### config.mk
export PLATFORM = asap7
export DESIGN_NAME = alu_wide_seq_flat
export DESIGN_NICKNAME = d
export VERILOG_FILES = /design/src/rtl/alu_wide_seq_if.sv /design/src/rtl/alu_wide_seq.sv /design/src/flat_wrapper.sv
export SDC_FILE = /design/constraint.sdc
export NUM_CORES = 1
export LEC_CHECK = 0
export BUFFER_PORTS_ARGS = -buffer_cell BUFx2_ASAP7_75t_R
export CORE_ASPECT_RATIO = 1.1
export CORE_UTILIZATION = 59
export CORNER = TC
export CTS_CLUSTER_SIZE = 14
export DETAILED_ROUTE_END_ITERATION = 6
export PLACE_DENSITY_LB_ADDON = 0.1
export REMOVE_ABC_BUFFERS = 1
export SLEW_MARGIN = 40
export SYNTH_ARGS = -nofsm -noshare
export SYNTH_HDL_FRONTEND = slang
export SYNTH_SLANG_ARGS = --single-unit
### constraint.sdc
# times in ps, capacitances in fF
create_clock -name clk -period 977 [get_ports clk]
set_input_delay 146.55 -clock clk [delete_from_list [all_inputs] [get_ports clk]]
set_output_delay 146.55 -clock clk [all_outputs]
set_load 5 [all_outputs]
### src/rtl/alu_wide_seq_if.sv
// Request/response bundle between a requester and the wide ALU sequencer.
interface alu_wide_seq_if #(
    parameter int unsigned N     = 8,
    parameter int unsigned WORDS = 4
);
    localparam int unsigned W = N * WORDS;

    logic         req_valid;
    logic         req_ready;
    logic [1:0]   req_op;
    logic [W-1:0] req_a;
    logic [W-1:0] req_b;
    logic         req_cin;
    logic         resp_valid;
    logic         resp_ready;
    logic [W-1:0] result;
    logic         carry;
    logic         overflow;
    logic         sign;
    logic         zero;

    modport master (
        output req_valid, req_op, req_a, req_b, req_cin, resp_ready,
        input  req_ready, resp_valid, result, carry, overflow, sign, zero
    );

    modport slave (
        input  req_valid, req_op, req_a, req_b, req_cin, resp_ready,
        output req_ready, resp_valid, result, carry, overflow, sign, zero
    );
endinterface

### src/rtl/alu_wide_seq.sv
// Multi-precision add/sub/compare built by stepping one narrow ALU across WORDS words,
// least-significant word first, with the carry chained through a register.

`ifndef ALU_ADD
`define ALU_ADD 2'd0
`endif

// Narrow ALU: 0=ADD, 1=SUB, 2=AND, 3=OR. Only ADD is used by the sequencer.
module alu #(
    parameter int unsigned N = 8
) (
    input  logic [N-1:0] a,
    input  logic [N-1:0] b,
    input  logic [1:0]   op,
    input  logic         cin,
    output logic [N-1:0] out,
    output logic         cout,
    output logic         overflow
);
    logic [N-1:0] bb;
    logic [N:0]   sum;

    // Adder with optional B inversion; logic ops report no carry/overflow.
    always_comb begin
        bb       = (op == 2'd1) ? ~b : b;
        sum      = {1'b0, a} + {1'b0, bb} + {{N{1'b0}}, cin};
        out      = sum[N-1:0];
        cout     = sum[N];
        overflow = (a[N-1] == bb[N-1]) && (sum[N-1] != a[N-1]);
        if (op == 2'd2) begin
            out      = a & b;
            cout     = 1'b0;
            overflow = 1'b0;
        end else if (op == 2'd3) begin
            out      = a | b;
            cout     = 1'b0;
            overflow = 1'b0;
        end
    end
endmodule

module alu_wide_seq #(
    parameter int unsigned N     = 8,
    parameter int unsigned WORDS = 4
) (
    input logic          clk,
    input logic          rst_n,
    alu_wide_seq_if.slave bus
);
    localparam int unsigned W    = N * WORDS;
    localparam int unsigned IdxW = (WORDS > 1) ? $clog2(WORDS) : 1;
    localparam logic [IdxW-1:0] IdxLast = IdxW'(WORDS - 1);

    localparam logic [1:0] OpAdd = 2'd0;
    localparam logic [1:0] OpSub = 2'd1;
    localparam logic [1:0] OpAdc = 2'd2;
    localparam logic [1:0] OpCmp = 2'd3;

    typedef enum logic [1:0] {StIdle, StRun, StDone} state_e;

    state_e          state_q, state_d;
    logic [IdxW-1:0] idx_q, idx_d;
    logic            cy_q, cy_d;
    logic [1:0]      op_q, op_d;
    logic [W-1:0]    a_q, a_d;
    logic [W-1:0]    b_q, b_d;
    logic [W-1:0]    work_q, work_d;
    logic [W-1:0]    result_q, result_d;
    logic            carry_q, carry_d;
    logic            ovf_q, ovf_d;
    logic            sign_q, sign_d;
    logic            zero_q, zero_d;

    logic [N-1:0]    alu_a, alu_b, alu_out;
    logic [1:0]      alu_op;
    logic            alu_cin, alu_cout, alu_ovf;

    alu #(.N(N)) u_alu (
        .a       (alu_a),
        .b       (alu_b),
        .op      (alu_op),
        .cin     (alu_cin),
        .out     (alu_out),
        .cout    (alu_cout),
        .overflow(alu_ovf)
    );

    // Next-state, datapath updates and ALU drive.
    always_comb begin
        state_d  = state_q;
        idx_d    = idx_q;
        cy_d     = cy_q;
        op_d     = op_q;
        a_d      = a_q;
        b_d      = b_q;
        work_d   = work_q;
        result_d = result_q;
        carry_d  = carry_q;
        ovf_d    = ovf_q;
        sign_d   = sign_q;
        zero_d   = zero_q;
        alu_a    = '0;
        alu_b    = '0;
        alu_op   = `ALU_ADD;
        alu_cin  = 1'b0;

        unique case (state_q)
            StIdle: begin
                if (bus.req_valid) begin
                    op_d   = bus.req_op;
                    a_d    = bus.req_a;
                    // Subtraction is A + ~B + 1, so invert B once at capture.
                    b_d    = (bus.req_op == OpSub || bus.req_op == OpCmp) ? ~bus.req_b
                                                                          : bus.req_b;
                    unique case (bus.req_op)
                        OpAdd:   cy_d = 1'b0;
                        OpAdc:   cy_d = bus.req_cin;
                        default: cy_d = 1'b1;
                    endcase
                    idx_d   = '0;
                    work_d  = '0;
                    state_d = StRun;
                end
            end
            StRun: begin
                alu_a   = a_q[idx_q*N +: N];
                alu_b   = b_q[idx_q*N +: N];
                alu_cin = cy_q;
                work_d[idx_q*N +: N] = alu_out;
                cy_d  = alu_cout;
                idx_d = idx_q + IdxW'(1);
                if (idx_q == IdxLast) begin
                    idx_d   = '0;
                    carry_d = alu_cout;
                    ovf_d   = alu_ovf;
                    sign_d  = work_d[W-1];
                    zero_d  = (work_d == '0);
                    // Compare only reports flags; the visible result is left alone.
                    if (op_q != OpCmp) result_d = work_d;
                    state_d = StDone;
                end
            end
            StDone: begin
                if (bus.resp_ready) state_d = StIdle;
            end
            default: state_d = StIdle;
        endcase
    end

    // State and datapath registers, cleared asynchronously.
    always_ff @(posedge clk or negedge rst_n) begin
        if (!rst_n) begin
            state_q  <= StIdle;
            idx_q    <= '0;
            cy_q     <= 1'b0;
            op_q     <= OpAdd;
            a_q      <= '0;
            b_q      <= '0;
            work_q   <= '0;
            result_q <= '0;
            carry_q  <= 1'b0;
            ovf_q    <= 1'b0;
            sign_q   <= 1'b0;
            zero_q   <= 1'b0;
        end else begin
            state_q  <= state_d;
            idx_q    <= idx_d;
            cy_q     <= cy_d;
            op_q     <= op_d;
            a_q      <= a_d;
            b_q      <= b_d;
            work_q   <= work_d;
            result_q <= result_d;
            carry_q  <= carry_d;
            ovf_q    <= ovf_d;
            sign_q   <= sign_d;
            zero_q   <= zero_d;
        end
    end

    assign bus.req_ready  = (state_q == StIdle);
    assign bus.resp_valid = (state_q == StDone);
    assign bus.result     = result_q;
    assign bus.carry      = carry_q;
    assign bus.overflow   = ovf_q;
    assign bus.sign       = sign_q;
    assign bus.zero       = zero_q;
endmodule

### src/flat_wrapper.sv
// flat-port wrapper written by rule: the top's interface ports become plain ports
module alu_wide_seq_flat 
#(
    parameter int unsigned N     = 8,
    parameter int unsigned WORDS = 4
)
  (clk, rst_n, bus_req_valid, bus_req_op, bus_req_a, bus_req_b, bus_req_cin, bus_resp_ready, bus_req_ready, bus_resp_valid, bus_result, bus_carry, bus_overflow, bus_sign, bus_zero);
  alu_wide_seq_if #(.N(N), .WORDS(WORDS)) bus_i ();
  input logic clk;
  input logic rst_n;
  input wire logic [$bits(bus_i.req_valid)-1:0] bus_req_valid;
  input wire logic [$bits(bus_i.req_op)-1:0] bus_req_op;
  input wire logic [$bits(bus_i.req_a)-1:0] bus_req_a;
  input wire logic [$bits(bus_i.req_b)-1:0] bus_req_b;
  input wire logic [$bits(bus_i.req_cin)-1:0] bus_req_cin;
  input wire logic [$bits(bus_i.resp_ready)-1:0] bus_resp_ready;
  output wire logic [$bits(bus_i.req_ready)-1:0] bus_req_ready;
  output wire logic [$bits(bus_i.resp_valid)-1:0] bus_resp_valid;
  output wire logic [$bits(bus_i.result)-1:0] bus_result;
  output wire logic [$bits(bus_i.carry)-1:0] bus_carry;
  output wire logic [$bits(bus_i.overflow)-1:0] bus_overflow;
  output wire logic [$bits(bus_i.sign)-1:0] bus_sign;
  output wire logic [$bits(bus_i.zero)-1:0] bus_zero;
  assign bus_i.req_valid = bus_req_valid;
  assign bus_i.req_op = bus_req_op;
  assign bus_i.req_a = bus_req_a;
  assign bus_i.req_b = bus_req_b;
  assign bus_i.req_cin = bus_req_cin;
  assign bus_i.resp_ready = bus_resp_ready;
  assign bus_req_ready = bus_i.req_ready;
  assign bus_resp_valid = bus_i.resp_valid;
  assign bus_result = bus_i.result;
  assign bus_carry = bus_i.carry;
  assign bus_overflow = bus_i.overflow;
  assign bus_sign = bus_i.sign;
  assign bus_zero = bus_i.zero;
  alu_wide_seq #(.N(N), .WORDS(WORDS)) u_core (.clk(clk), .rst_n(rst_n), .bus(bus_i));
endmodule
==> results of run 1 <==
[report_power, final]
group          total [mW]  switching (mW)  internal, mW
clock network       0.166          0.0681        0.0984
registers           0.328          0.0569         0.271
logic               0.714           0.400         0.315
[state kept, by name, indices dropped and copies added (netlist names)]
signal,count
u_core.bus.carry,1
u_core.bus.result,32
u_core.cy_q,1
u_core.b_q,32
u_core.idx_q,2
u_core.op_q,2
u_core.a_q,32
u_core.bus.overflow,1
u_core.bus.sign,1
u_core.state_q,2
u_core.work_q,31
u_core.bus.zero,1
[per-stage QoR]
step	instances	instance area [µm²]	hold slack (ps)	setup TNS (ps)
after CTS	1101	133.0	56.39	0
final	1105	134.4	55.77	0
after global routing	1105	134.4	57.19	0
after global placement	1066	127.4	56.35	0
after floorplan	843	115.5	54.50	-76.40
after detailed placement	1069	127.8	56.76	0
[cell type report]
type                    instances  share of cell area
multi-input cells             496              0.4018
clock buffers                  25             0.03407
flip-flops and latches        138              0.3893
inverters                      71             0.02322
well taps                     106             0.02300
repair buffers                124             0.07889
tie cells                     138             0.04492
clock inverters                 7            0.004774
[cell usage after synthesis, drive strengths merged, types with 3 or more instances]
master / instances / area [µm²]
AND2: 39 / 3.412
AO21: 63 / 5.555
AOI21: 11 / 1.283
DFFASRHQN: 138 / 52.31
XOR2: 22 / 3.558
NAND2: 78 / 6.823
AOI211: 8 / 1.400
OA21: 68 / 6.940
OR5: 15 / 1.750
BUF: 59 / 4.928
OA211: 29 / 3.383
MAJ: 3 / 0.3937
OAI21: 19 / 2.216
AND4: 3 / 0.3062
XNOR2: 19 / 3.047
INV: 71 / 3.120
OR2: 8 / 0.6998
AO32: 4 / 0.4666
OAI22: 31 / 4.520
AND3: 14 / 1.225
AO211: 3 / 0.6998
FA: 3 / 0.6124
NOR2: 35 / 3.120
OA22: 4 / 0.5832
OR3: 8 / 0.6998
[logic make-up (layout without fill, tap and decap cells)]
kind of cell    after synthesis  count (layout)  share of synthesized area
fa+ha+maj                     6               6                   0.008794
compound gates              245             245                     0.2439
other cells                   1             138                  0.0003824
xor+xnor                     41              41                    0.05774
flops                       138             138                     0.4573
buf+inv                     130             227                    0.07035
simple gates                204             204                     0.1615
[cell usage in the layout (no fill, tap or decap), types with 2 or more instances in the layout]
cell	n
AND2x2_ASAP7_75t_R	39
AND3x1_ASAP7_75t_R	14
AND4x1_ASAP7_75t_R	3
AND5x1_ASAP7_75t_R	2
AO211x2_ASAP7_75t_R	3
AO21x1_ASAP7_75t_R	60
AO21x2_ASAP7_75t_R	3
AO32x1_ASAP7_75t_R	4
AOI211x1_ASAP7_75t_R	8
AOI21x1_ASAP7_75t_R	11
AOI221x1_ASAP7_75t_R	2
BUFx10_ASAP7_75t_R	20
BUFx16f_ASAP7_75t_R	3
BUFx2_ASAP7_75t_R	110
BUFx3_ASAP7_75t_R	6
BUFx4_ASAP7_75t_R	3
BUFx4f_ASAP7_75t_R	2
BUFx6f_ASAP7_75t_R	3
DFFASRHQNx1_ASAP7_75t_R	138
FAx1_ASAP7_75t_R	3
INVx1_ASAP7_75t_R	70
INVx4_ASAP7_75t_R	3
INVx5_ASAP7_75t_R	3
MAJx2_ASAP7_75t_R	3
NAND2x1_ASAP7_75t_R	78
NOR2x1_ASAP7_75t_R	34
OA211x2_ASAP7_75t_R	29
OA21x2_ASAP7_75t_R	68
OA22x2_ASAP7_75t_R	4
OAI21x1_ASAP7_75t_R	19
OAI22x1_ASAP7_75t_R	31
OR2x2_ASAP7_75t_R	8
OR3x1_ASAP7_75t_R	8
OR4x1_ASAP7_75t_R	2
OR5x1_ASAP7_75t_R	15
TIEHIx1_ASAP7_75t_R	138
XNOR2x2_ASAP7_75t_R	19
XOR2x1_ASAP7_75t_R	2
XOR2x2_ASAP7_75t_R	20
[routing by layer]
| layer | GRT usage | up-vias | wire, µm |
|---|---|---|---|
| M7 | 0 | - | 0 |
| M6 | 0 | 0 | 0 |
| M5 | 0.03457 | 2 | 78 |
| M4 | 0.03063 | 92 | 199 |
| M3 | 0.2311 | 490 | 1173 |
| M2 | 0.2318 | 4353 | 746 |
| M1 | - | 2894 | - |
[path summary, 6_finish.rpt]
| path | slack, ps | startpoint | to | cells past startpoint |
|---|---|---|---|---|
| worst max-delay path | 132 | u_core.idx_q[1] | u_core.bus.zero | 19 |
| worst min-delay path | 56 | u_core.bus.result[14] | u_core.bus.result[14] | 1 |
| worst max register to register | 132 | u_core.idx_q[1] | u_core.bus.zero | 19 |
| worst min register to register | 56 | u_core.bus.result[14] | u_core.bus.result[14] | 1 |
| max in group asynchronous | 690 | rst_n | u_core.idx_q[1] | 5 |
| min in group asynchronous | 72 | rst_n | u_core.bus.result[25] | 1 |
==> impl_metrics.sql, run 1 <==
INSERT INTO impl_metrics (metric_group, metric, value, unit) VALUES
('worst_setup_path', 'worst_path_dominant_cell_family', 'compound AO/OA/AOI/OAI gates', ''),
('route', 'wl_cell', '1.989', 'µm'),
('final_layout', 'areaGrowthSynthToFinish', '17.46', '%'),
('pwr', 'total_power', '1.209', 'mW'),
('final_layout', 'net_total_in_the_final_layout', '1060', ''),
('cts', 'postCtsResizedCells', '0', ''),
('cts', 'insertion_delay', '84', 'ps'),
('worst_setup_path', 'timing.critical_path.slowest_stage_cell', 'DFFASRHQNx1_ASAP7_75t_R', ''),
('cts', 'tritoncts_clock_tree', 'done', ''),
('sta', 'timing.clock.skew', '5.503', 'ps'),
('logic_synthesis', 'netlist_area', '114.4', 'µm²'),
('logic_synthesis', 'synthesis.instances', '765', ''),
('logic_synthesis', 'synth_seq_cells', '138', ''),
('pwr', 'p_leak', '89.35', 'nW'),
('cts', 'hold_bufs_inserted_after_cts', '0', ''),
('worst_setup_path', 'crit_path_start_kind', 'register', ''),
('pwr', 'pwr_density_cell', '8996', 'nW/µm²'),
('sta', 'max_freq', '1.183', 'GHz'),
('worst_setup_path', 'critical-path-max-stage-delay', '113', 'ps'),
('final_layout', 'n_antenna_cell', '0', ''),
('placed_design', 'place_hpwl', '1590', 'µm'),
('final_layout', 'n_fill_cell', '989', ''),
('floorplanning', 'std_cell_rows', '53', ''),
('final_layout', 'multi_input_comb_area', '53.99', 'µm²'),
('floorplanning', 'die_w', '15.28', 'µm'),
('logic_synthesis', 'syn_avg_cell_area', '0.1495', 'µm²'),
('worst_setup_path', 'path_buf_inv', '2', ''),
('sta', 'report.final.setup_viol', '0', ''),
('cts', 'cts_setup_buffers', '0', ''),
('grt', 'globalRouteOverflowTotal', '0', ''),
('sta', 'fin_crit_sh', '0.8649', ''),
('worst_setup_path', 'endpoint_kind', 'register', ''),
('sta', 'timing.final.ws_setup', '132.0', 'ps'),
('sta', 'slew_violations', '0', ''),
('worst_setup_path', 'crit_required', '1052', 'ps'),
('grt', 'first_global_vias', '7511', ''),
('sta', 'layout_min_cycle_time', '845.0', 'ps'),
('sta', 'relSlewSlack', '0.4474', ''),
('floorplanning', 'core_area', '189.3', 'µm²'),
('route', 'drtPass1Iterations', '4', ''),
('route', 'drt_first_iter_violations', '148', ''),
('grt', 'grt_first_pass_wirelength', '3584', 'µm'),
('placed_design', 'placement.io_buffers', '108', ''),
('route', 'routed_wirelength', '2198', 'µm'),
('route', 'num_vias', '7831', ''),
('worst_setup_path', 'crit_path_cell_trace', 'INVx1, OA211x2, OAI21x1, FAx1, MAJx2, AO21x1, AO32x1, AO32x1, FAx1, BUFx3, AND2x2, AO21x1, OA21x2, OA211x2, OA211x2, OA211x2, AND4x1, AND4x1, AO32x1', ''),
('logic_synthesis', 'async_flop_share', '1.000', ''),
('outcome', 'status', 'finished, final reports clean', ''),
('sta', 'final_hold_viol_count', '0', ''),
('cts', 'clock_path_buffers', '2', ''),
('floorplanning', 'initial_utilization', '0.6042', ''),
('cts', 'cts.reportedPaths.clkPinSlew', '15', 'ps'),
('logic_synthesis', 'seq_area_frac_synth', '0.4573', ''),
('flow_run', 'max_cap_viol_count', '0', ''),
('floorplanning', 'die-area', '253.6', 'µm²'),
('worst_setup_path', 'critPathArrivalTime', '920', 'ps'),
('placed_design', 'gpl.final_weighted_congestion', '0.5567', ''),
('floorplanning', 'boundaryPins', '109', ''),
('final_layout', 'regArea', '52.31', 'µm²'),
('grt', 'grt_max_degree', '91', ''),
('logic_synthesis', 'yosysWarnings', '1', ''),
('logic_synthesis', 'synth.distinct_cells', '40', ''),
('pwr', 'vdd_ir_drop_max', '2739', 'µV'),
('grt', 'grt_use_total', '0.1081', ''),
('worst_hold_path', 'worstHoldPathType', 'register to register', ''),
('final_layout', 'layout-drive-gt1-share', '0.3554', ''),
('cts', 'inserted_clock_buffers', '17', ''),
('sta', 'tightestPinTransition', '176.8', 'ps'),
('cts', 'cts_num_sinks', '138', ''),
('logic_synthesis', 'ys.flop_type', 'DFFASRHQNx1_ASAP7_75t_R', ''),
('floorplanning', 'die_y', '16.60', 'µm'),
('final_layout', 'finish.utilization', '0.7097', ''),
('sta', 'rsz0062_at_grt', 'false', ''),
('worst_setup_path', 'worst_path_most_repeated_cell', 'OA211x2_ASAP7_75t_R', ''),
('route', 'via_per_inst', '7.087', ''),
('cts', 'root_buffer', 'BUFx4_ASAP7_75t_R', ''),
('route', 'drt_drc_violations_left', '0', ''),
('worst_setup_path', 'critical_path_class', 'register to register', ''),
('route', 'drtAntennaViolNets', '0', ''),
('cts', 'cts-htree-levels', '4', ''),
('placed_design', 'pre_cts_setup_slack', '142.3', 'ps'),
('worst_setup_path', 'worstPathMaxFanout', '21', '');
Power figures use the tool's default switching activity.
==> run 2: changes to the inputs <==
--- a/config.mk
+++ b/config.mk
@@ -5,12 +5,13 @@
 export SDC_FILE = /design/constraint.sdc
 export NUM_CORES = 1
 export LEC_CHECK = 0
-export BUFFER_PORTS_ARGS = -buffer_cell BUFx2_ASAP7_75t_R
+export BUFFER_PORTS_ARGS = -buffer_cell BUFx4_ASAP7_75t_R
 export CORE_ASPECT_RATIO = 1.1
 export CORE_UTILIZATION = 59
 export CORNER = TC
 export CTS_CLUSTER_SIZE = 14
 export DETAILED_ROUTE_END_ITERATION = 6
+export GPL_ROUTABILITY_DRIVEN = 0
 export PLACE_DENSITY_LB_ADDON = 0.1
 export REMOVE_ABC_BUFFERS = 1
 export SLEW_MARGIN = 40
==> impl_metrics.sql, run 2 (synthesis gave the netlist of run 1 again) <==
INSERT INTO impl_metrics (metric_group, metric, value, unit) VALUES
('floorplanning', 'initial_utilization', '0.6042', ''),
('sta', 'relSlewSlack', '0.3400', ''),
('final_layout', 'layout-drive-gt1-share', '0.3534', ''),
('worst_setup_path', 'worstPathMaxFanout', '21', ''),
('cts', 'inserted_clock_buffers', '17', ''),
('route', 'num_vias', '7810', ''),
('sta', 'tightestPinTransition', '211.2', 'ps'),
('cts', 'insertion_delay', '84', 'ps'),
('final_layout', 'layout_common_cells', '138 x DFFASRHQNx1_ASAP7_75t_R, 138 x TIEHIx1_ASAP7_75t_R, 110 x BUFx4_ASAP7_75t_R', ''),
('placed_design', 'placement.io_buffers', '108', ''),
('worst_setup_path', 'path_buf_inv', '2', ''),
('final_layout', 'n_antenna_cell', '0', ''),
('sta', 'slew_violations', '0', ''),
('route', 'drtPass1Iterations', '4', ''),
('sta', 'rsz0062_at_grt', 'false', ''),
('grt', 'globalRouteOverflowTotal', '0', ''),
('grt', 'use_m4', '0.03363', ''),
('pwr', 'p_leak', '93.95', 'nW'),
('sta', 'max_freq', '1.192', 'GHz'),
('grt', 'grt_util_m2', '0.2347', ''),
('grt', 'grt_use_total', '0.1086', ''),
('worst_setup_path', 'worst_path_most_repeated_cell', 'OA211x2_ASAP7_75t_R', ''),
('cts', 'root_buffer', 'BUFx4_ASAP7_75t_R', ''),
('route', 'drt_drc_violations_left', '0', ''),
('grt', 'grt.m3_usage', '0.2338', ''),
('worst_setup_path', 'reg2regPathDepth', '19', ''),
('cts', 'postCtsResizedCells', '0', ''),
('floorplanning', 'boundaryPins', '109', ''),
('worst_setup_path', 'crit_path_cell_trace', 'INVx1, OA211x2, OAI21x1, FAx1, MAJx2, AO21x1, AO32x1, AO32x1, FAx1, BUFx3, AND2x2, AO21x1, OA21x2, OA211x2, OA211x2, OA211x2, AND4x1, AND4x1, AO32x1', ''),
('worst_hold_path', 'holdPathEnd', 'u_core.bus.result[22]', ''),
('worst_setup_path', 'critPathArrivalTime', '914', 'ps'),
('pwr', 'total_power', '1.223', 'mW'),
('grt', 'grt_max_degree', '76', ''),
('sta', 'fin_crit_sh', '0.8590', ''),
('worst_setup_path', 'endpoint_kind', 'register', ''),
('grt', 'top_usage_layer', 'M2', ''),
('floorplanning', 'die-area', '253.6', 'µm²'),
('pwr', 'vdd_ir_drop_max', '2657', 'µV'),
('route', 'via_per_inst', '7.087', ''),
('grt', 'grt_first_pass_wirelength', '3581', 'µm'),
('worst_setup_path', 'crit_required', '1052', 'ps'),
('final_layout', 'areaGrowthSynthToFinish', '19.40', '%'),
('cts', 'cts_setup_buffers', '0', ''),
('cts', 'hold_bufs_inserted_after_cts', '0', ''),
('cts', 'cts.reportedPaths.clkPinSlew', '15', 'ps'),
('cts', 'clock_path_buffers', '2', ''),
('worst_setup_path', 'worstReg2RegStart', 'u_core.idx_q[1]', ''),
('grt', 'first_global_vias', '7382', ''),
('worst_setup_path', 'r2r_slack', '138', 'ps'),
('worst_hold_path', 'min_delay_path_depth', '1', ''),
('worst_setup_path', 'critical_path_class', 'register to register', ''),
('route', 'wl_cell', '2.001', 'µm'),
('flow_run', 'max_cap_viol_count', '0', ''),
('sta', 'layout_min_cycle_time', '839.2', 'ps'),
('floorplanning', 'die_w', '15.28', 'µm'),
('floorplanning', 'die_y', '16.60', 'µm'),
('route', 'drtAntennaViolNets', '0', ''),
('worst_hold_path', 'worstHoldPathType', 'register to register', ''),
('sta', 'final_hold_viol_count', '0', ''),
('floorplanning', 'core_area', '189.3', 'µm²'),
('cts', 'tritoncts_clock_tree', 'done', ''),
('worst_setup_path', 'worst_path_dominant_cell_family', 'compound AO/OA/AOI/OAI gates', ''),
('final_layout', 'finish.utilization', '0.7214', ''),
('worst_setup_path', 'critical-path-max-stage-delay', '112', 'ps'),
('worst_setup_path', 'crit_path_start_kind', 'register', ''),
('route', 'routed_wirelength', '2205', 'µm'),
('outcome', 'status', 'finished, final reports clean', ''),
('cts', 'cts_num_sinks', '138', ''),
('cts', 'cts-htree-levels', '4', ''),
('sta', 'report.final.setup_viol', '0', ''),
('worst_hold_path', 'worstHoldStart', 'u_core.bus.result[22]', ''),
('route', 'drt_first_iter_violations', '242', ''),
('worst_setup_path', 'reg2reg_to', 'u_core.bus.zero', ''),
('final_layout', 'net_total_in_the_final_layout', '1058', ''),
('pwr', 'pwr_density_cell', '8951', 'nW/µm²'),
('floorplanning', 'std_cell_rows', '53', ''),
('worst_setup_path', 'timing.critical_path.slowest_stage_cell', 'DFFASRHQNx1_ASAP7_75t_R', ''),
('sta', 'timing.clock.skew', '5.444', 'ps'),
('placed_design', 'place_hpwl', '1617', 'µm');
## run 2: final cells by class
type                    instances  area, µm²
repair buffers                122      12.93
clock buffers                  23      4.403
well taps                     106      3.091
inverters                      71      3.120
multi-input cells             496      53.99
flip-flops and latches        138      52.31
tie cells                     138      6.036
clock inverters                 8     0.6998
fillers                       991      52.74
## run 2: where the power goes
| part | internal [mW] | switching (mW) |
|---|---|---|
| Combinational | 0.331 | 0.400 |
| Clock | 0.0959 | 0.0681 |
| Sequential | 0.271 | 0.0565 |
| Total | 0.698 | 0.525 |
## run 2: worst max path at each step
stage	startpoint	end	slack, ps	cells past startpoint
after global placement	u_core.idx_q[1]	u_core.bus.zero	160	19
after global routing	u_core.idx_q[1]	u_core.bus.zero	110	19
after detailed placement	u_core.idx_q[1]	u_core.bus.zero	138	19
after CTS	u_core.idx_q[1]	u_core.bus.zero	133	19
final	u_core.idx_q[1]	u_core.bus.zero	138	19
after floorplan	u_core.idx_q[0]	u_core.bus.zero	-76	17
## run 2: metrics by stage
step / setup TNS (ps) / std cells / hold WS, ps / worst slack (ps) / cell area, µm²
after CTS: 0 / 1102 / 56.16 / 133.2 / 136.6
final: 0 / 1102 / 55.91 / 137.8 / 136.6
after floorplan: -76.40 / 843 / 54.50 / -76.40 / 115.5
after global placement: 0 / 1066 / 56.35 / 159.9 / 130.4
after global routing: 0 / 1102 / 57.21 / 110.2 / 136.6
after detailed placement: 0 / 1071 / 56.53 / 137.6 / 131.5
## run 2: worst register-to-register path, delay by kind of cell, from the launching register on
| kind | cells | stage delay, ps |
|---|---|---|
| AND/OR/NAND/NOR | 3 | 62 |
| adder cells (fa/ha/maj) | 3 | 127 |
| flip-flops | 1 | 112 |
| buffers and inverters | 2 | 132 |
| AO/OA/AOI/OAI | 11 | 399 |
## run 2: per-layer routing
| metal | up-vias | routed length, µm |
|---|---|---|
| M7 | - | 0 |
| M6 | 0 | 0 |
| M5 | 0 | 65 |
| M4 | 81 | 236 |
| M3 | 550 | 1180 |
| M2 | 4291 | 723 |
| M1 | 2888 | - |
==> run 3: changes to the inputs <==
--- a/config.mk
+++ b/config.mk
@@ -7,7 +7,7 @@
 export LEC_CHECK = 0
 export BUFFER_PORTS_ARGS = -buffer_cell BUFx4_ASAP7_75t_R
 export CORE_ASPECT_RATIO = 1.1
-export CORE_UTILIZATION = 59
+export CORE_UTILIZATION = 25
 export CORNER = TC
 export CTS_CLUSTER_SIZE = 14
 export DETAILED_ROUTE_END_ITERATION = 6
==> impl_metrics.sql, run 3 (synthesis gave the netlist of run 1 again) <==
INSERT INTO impl_metrics (metric_group, metric, value, unit) VALUES
('route', 'wl_m4', '130', 'µm'),
('pwr', 'pwr_density_cell', '9131', 'nW/µm²'),
('sta', 'relSlewSlack', '0.5070', ''),
('sta', 'final.setup.tns', '0', 'ps'),
('final_layout', 'regArea', '52.31', 'µm²'),
('route', 'm3WireLength', '1397', 'µm'),
('pwr', 'seq_power_share', '0.252', ''),
('sta', 'max_freq', '1.222', 'GHz'),
('placed_design', 'place_hpwl', '2004', 'µm'),
('pwr', 'internal_power', '0.7521', 'mW'),
('cts', 'hold_bufs_inserted_after_cts', '0', ''),
('final_layout', 'multi_input_comb_area', '53.99', 'µm²'),
('final_layout', 'number_of_standard_cells_in_the_layout_taps_in_and_fillers_out', '1168', ''),
('cts', 'tritoncts_clock_tree', 'done', ''),
('worst_hold_path', 'worstHoldPathType', 'register to register', ''),
('floorplanning', 'die_y', '24.44', 'µm'),
('floorplanning', 'boundaryPins', '109', ''),
('worst_setup_path', 'critical_path_class', 'register to register', ''),
('floorplanning', 'die_w', '22.40', 'µm'),
('pwr', 'total_power', '1.297', 'mW'),
('floorplanning', 'die-area', '547.2', 'µm²'),
('floorplanning', 'std_cell_rows', '82', ''),
('worst_setup_path', 'crit_required', '1046', 'ps'),
('grt', 'grt_use_total', '0.06305', ''),
('worst_setup_path', 'endpoint_kind', 'register', ''),
('placed_design', 'place.detailed.instances', '1133', ''),
('route', 'wl_cell', '2.381', 'µm'),
('final_layout', 'n_antenna_cell', '0', ''),
('worst_setup_path', 'reg2reg_to', 'u_core.bus.zero', ''),
('pwr', 'p_leak', '100.4', 'nW'),
('final_layout', 'layout-drive-gt1-share', '0.3586', ''),
('floorplanning', 'initial_utilization', '0.2538', ''),
('worst_setup_path', 'worst_path_most_repeated_cell', 'OA211x2_ASAP7_75t_R', ''),
('final_layout', 'n_fill_cell', '2177', ''),
('sta', 'rsz0062_at_grt', 'false', ''),
('route', 'num_vias', '7758', ''),
('sta', 'whs', '55.98', 'ps'),
('cts', 'inserted_clock_buffers', '17', ''),
('sta', 'tightestPinTransition', '157.8', 'ps'),
('worst_setup_path', 'r2r_slack', '158', 'ps'),
('cts', 'postCtsResizedCells', '0', ''),
('grt', 'grt_first_pass_wirelength', '4255', 'µm'),
('grt', 'grt_max_degree', '58', ''),
('worst_setup_path', 'critPathArrivalTime', '888', 'ps'),
('pwr', 'power.combinational.fraction', '0.576', ''),
('final_layout', 'layout_common_cells', '138 x DFFASRHQNx1_ASAP7_75t_R, 138 x TIEHIx1_ASAP7_75t_R, 108 x BUFx4_ASAP7_75t_R', ''),
('cts', 'cts.reportedPaths.clkPinSlew', '12', 'ps'),
('placed_design', 'placement.io_buffers', '108', ''),
('sta', 'final_hold_viol_count', '0', ''),
('cts', 'cts-htree-levels', '4', ''),
('cts', 'clock_path_buffers', '2', ''),
('sta', 'slew_violations', '0', ''),
('worst_setup_path', 'reg2regPathDepth', '21', ''),
('cts', 'root_buffer', 'BUFx8_ASAP7_75t_R', ''),
('worst_setup_path', 'setup.worst_path.start', 'u_core.idx_q[0]', ''),
('cts', 'cts_num_sinks', '138', ''),
('sta', 'layout_min_cycle_time', '818.6', 'ps'),
('route', 'drtPass1Iterations', '3', ''),
('outcome', 'status', 'finished, final reports clean', ''),
('worst_setup_path', 'crit_path_start_kind', 'register', ''),
('sta', 'timing.clock.skew', '7.338', 'ps'),
('sta', 'fin_crit_sh', '0.8379', ''),
('worst_setup_path', 'timing.critical_path.slowest_stage_cell', 'DFFASRHQNx1_ASAP7_75t_R', ''),
('pwr', 'sw_frac_of_total', '0.4201', ''),
('pwr', 'clockPowerShare', '0.172', ''),
('sta', 'report.final.setup_viol', '0', ''),
('floorplanning', 'core_area', '450.7', 'µm²'),
('route', 'drt_first_iter_violations', '241', ''),
('route', 'drtAntennaViolNets', '0', ''),
('worst_setup_path', 'critPathCapture', 'u_core.bus.zero', ''),
('route', 'route.layer.m2.wl', '1181', 'µm'),
('final_layout', 'net_total_in_the_final_layout', '1065', ''),
('worst_setup_path', 'critical-path-max-stage-delay', '98', 'ps'),
('pwr', 'vdd_ir_drop_max', '2086', 'µV'),
('final_layout', 'areaGrowthSynthToFinish', '24.18', '%'),
('grt', 'first_global_vias', '7200', ''),
('grt', 'globalRouteOverflowTotal', '0', ''),
('cts', 'insertion_delay', '81', 'ps'),
('worst_setup_path', 'worstPathMaxFanout', '43', ''),
('worst_setup_path', 'crit_path_cell_trace', 'BUFx10, NAND2x1, OA211x2, OAI21x1, FAx1, MAJx2, AO21x1, AO32x1, AO32x1, FAx1, BUFx2, BUFx2, AND2x2, AO21x1, OA21x2, OA211x2, OA211x2, OA211x2, AND4x1, AND4x1, AO32x1', ''),
('route', 'routed_wirelength', '2781', 'µm'),
('pwr', 'net-switching-power', '0.5449', 'mW'),
('route', 'drt_drc_violations_left', '0', ''),
('route', 'via_per_inst', '6.642', ''),
('flow_run', 'max_cap_viol_count', '0', ''),
('worst_setup_path', 'worstReg2RegStart', 'u_core.idx_q[0]', ''),
('cts', 'cts_setup_buffers', '0', '');
-- run 3: power by group through the flow --
stage	Sequential (mW)	Combinational (mW)	Clock [mW]
final	0.327	0.746	0.223
after global routing	0.333	0.788	0.234
after CTS	0.329	0.748	0.228
after detailed placement	0.332	0.746	0
after global placement	0.333	0.732	0
after floorplan	0.338	0.582	0
-- run 3: cell type report --
| type | instances | share of cell area |
|---|---|---|
| Sequential cell | 138 | 0.3683 |
| Timing Repair Buffer | 129 | 0.1025 |
| Multi-Input combinational cell | 496 | 0.3801 |
| Inverter | 71 | 0.02196 |
| Tap cell | 164 | 0.03367 |
| Tie cell | 138 | 0.04249 |
| Clock inverter | 8 | 0.004824 |
| Clock buffer | 24 | 0.04619 |
-- run 3: how the worst min path moves through the flow --
stage                     cells past startpoint                   from                    end  slack, ps
final                                         1  u_core.bus.result[22]  u_core.bus.result[22]         56
after global routing                          1      u_core.work_q[26]      u_core.work_q[26]         58
after CTS                                     1      u_core.work_q[26]      u_core.work_q[26]         57
after detailed placement                      1      u_core.work_q[26]      u_core.work_q[26]         57
after global placement                        1      u_core.work_q[10]      u_core.work_q[10]         57
after floorplan                               1      u_core.work_q[26]      u_core.work_q[26]         54
-- run 3: per-layer routing --
metal  track usage  vias to the layer above  part of all wire
M1               -                     2903                 -
M7               0                        -                 0
M4         0.01749                       75             0.047
M2          0.1428                     4516              0.42
M5         0.01627                        0             0.026
M3          0.1301                      264              0.50
M6               0                        0                 0
-- run 3: stage by stage --
stage / cell area [µm²] / util / setup slack (ps)
floorplan: 115.5 / - / -76.40
global placement: 132.4 / 0.2938 / 91.96
detailed placement: 133.8 / 0.2970 / 161.1
CTS: 141.1 / 0.3130 / 151.7
global route: 142.1 / 0.3152 / 128.4
finish: 142.1 / 0.3152 / 158.4
-- run 3: worst max-delay path: cells and delay by family (launching register included) --
kind	cells	cell delay, ps
AO/OA/AOI/OAI	11	333
adder cells (fa/ha/maj)	3	161
buffers and inverters	3	121
flip-flops	1	98
AND/OR/NAND/NOR	4	80
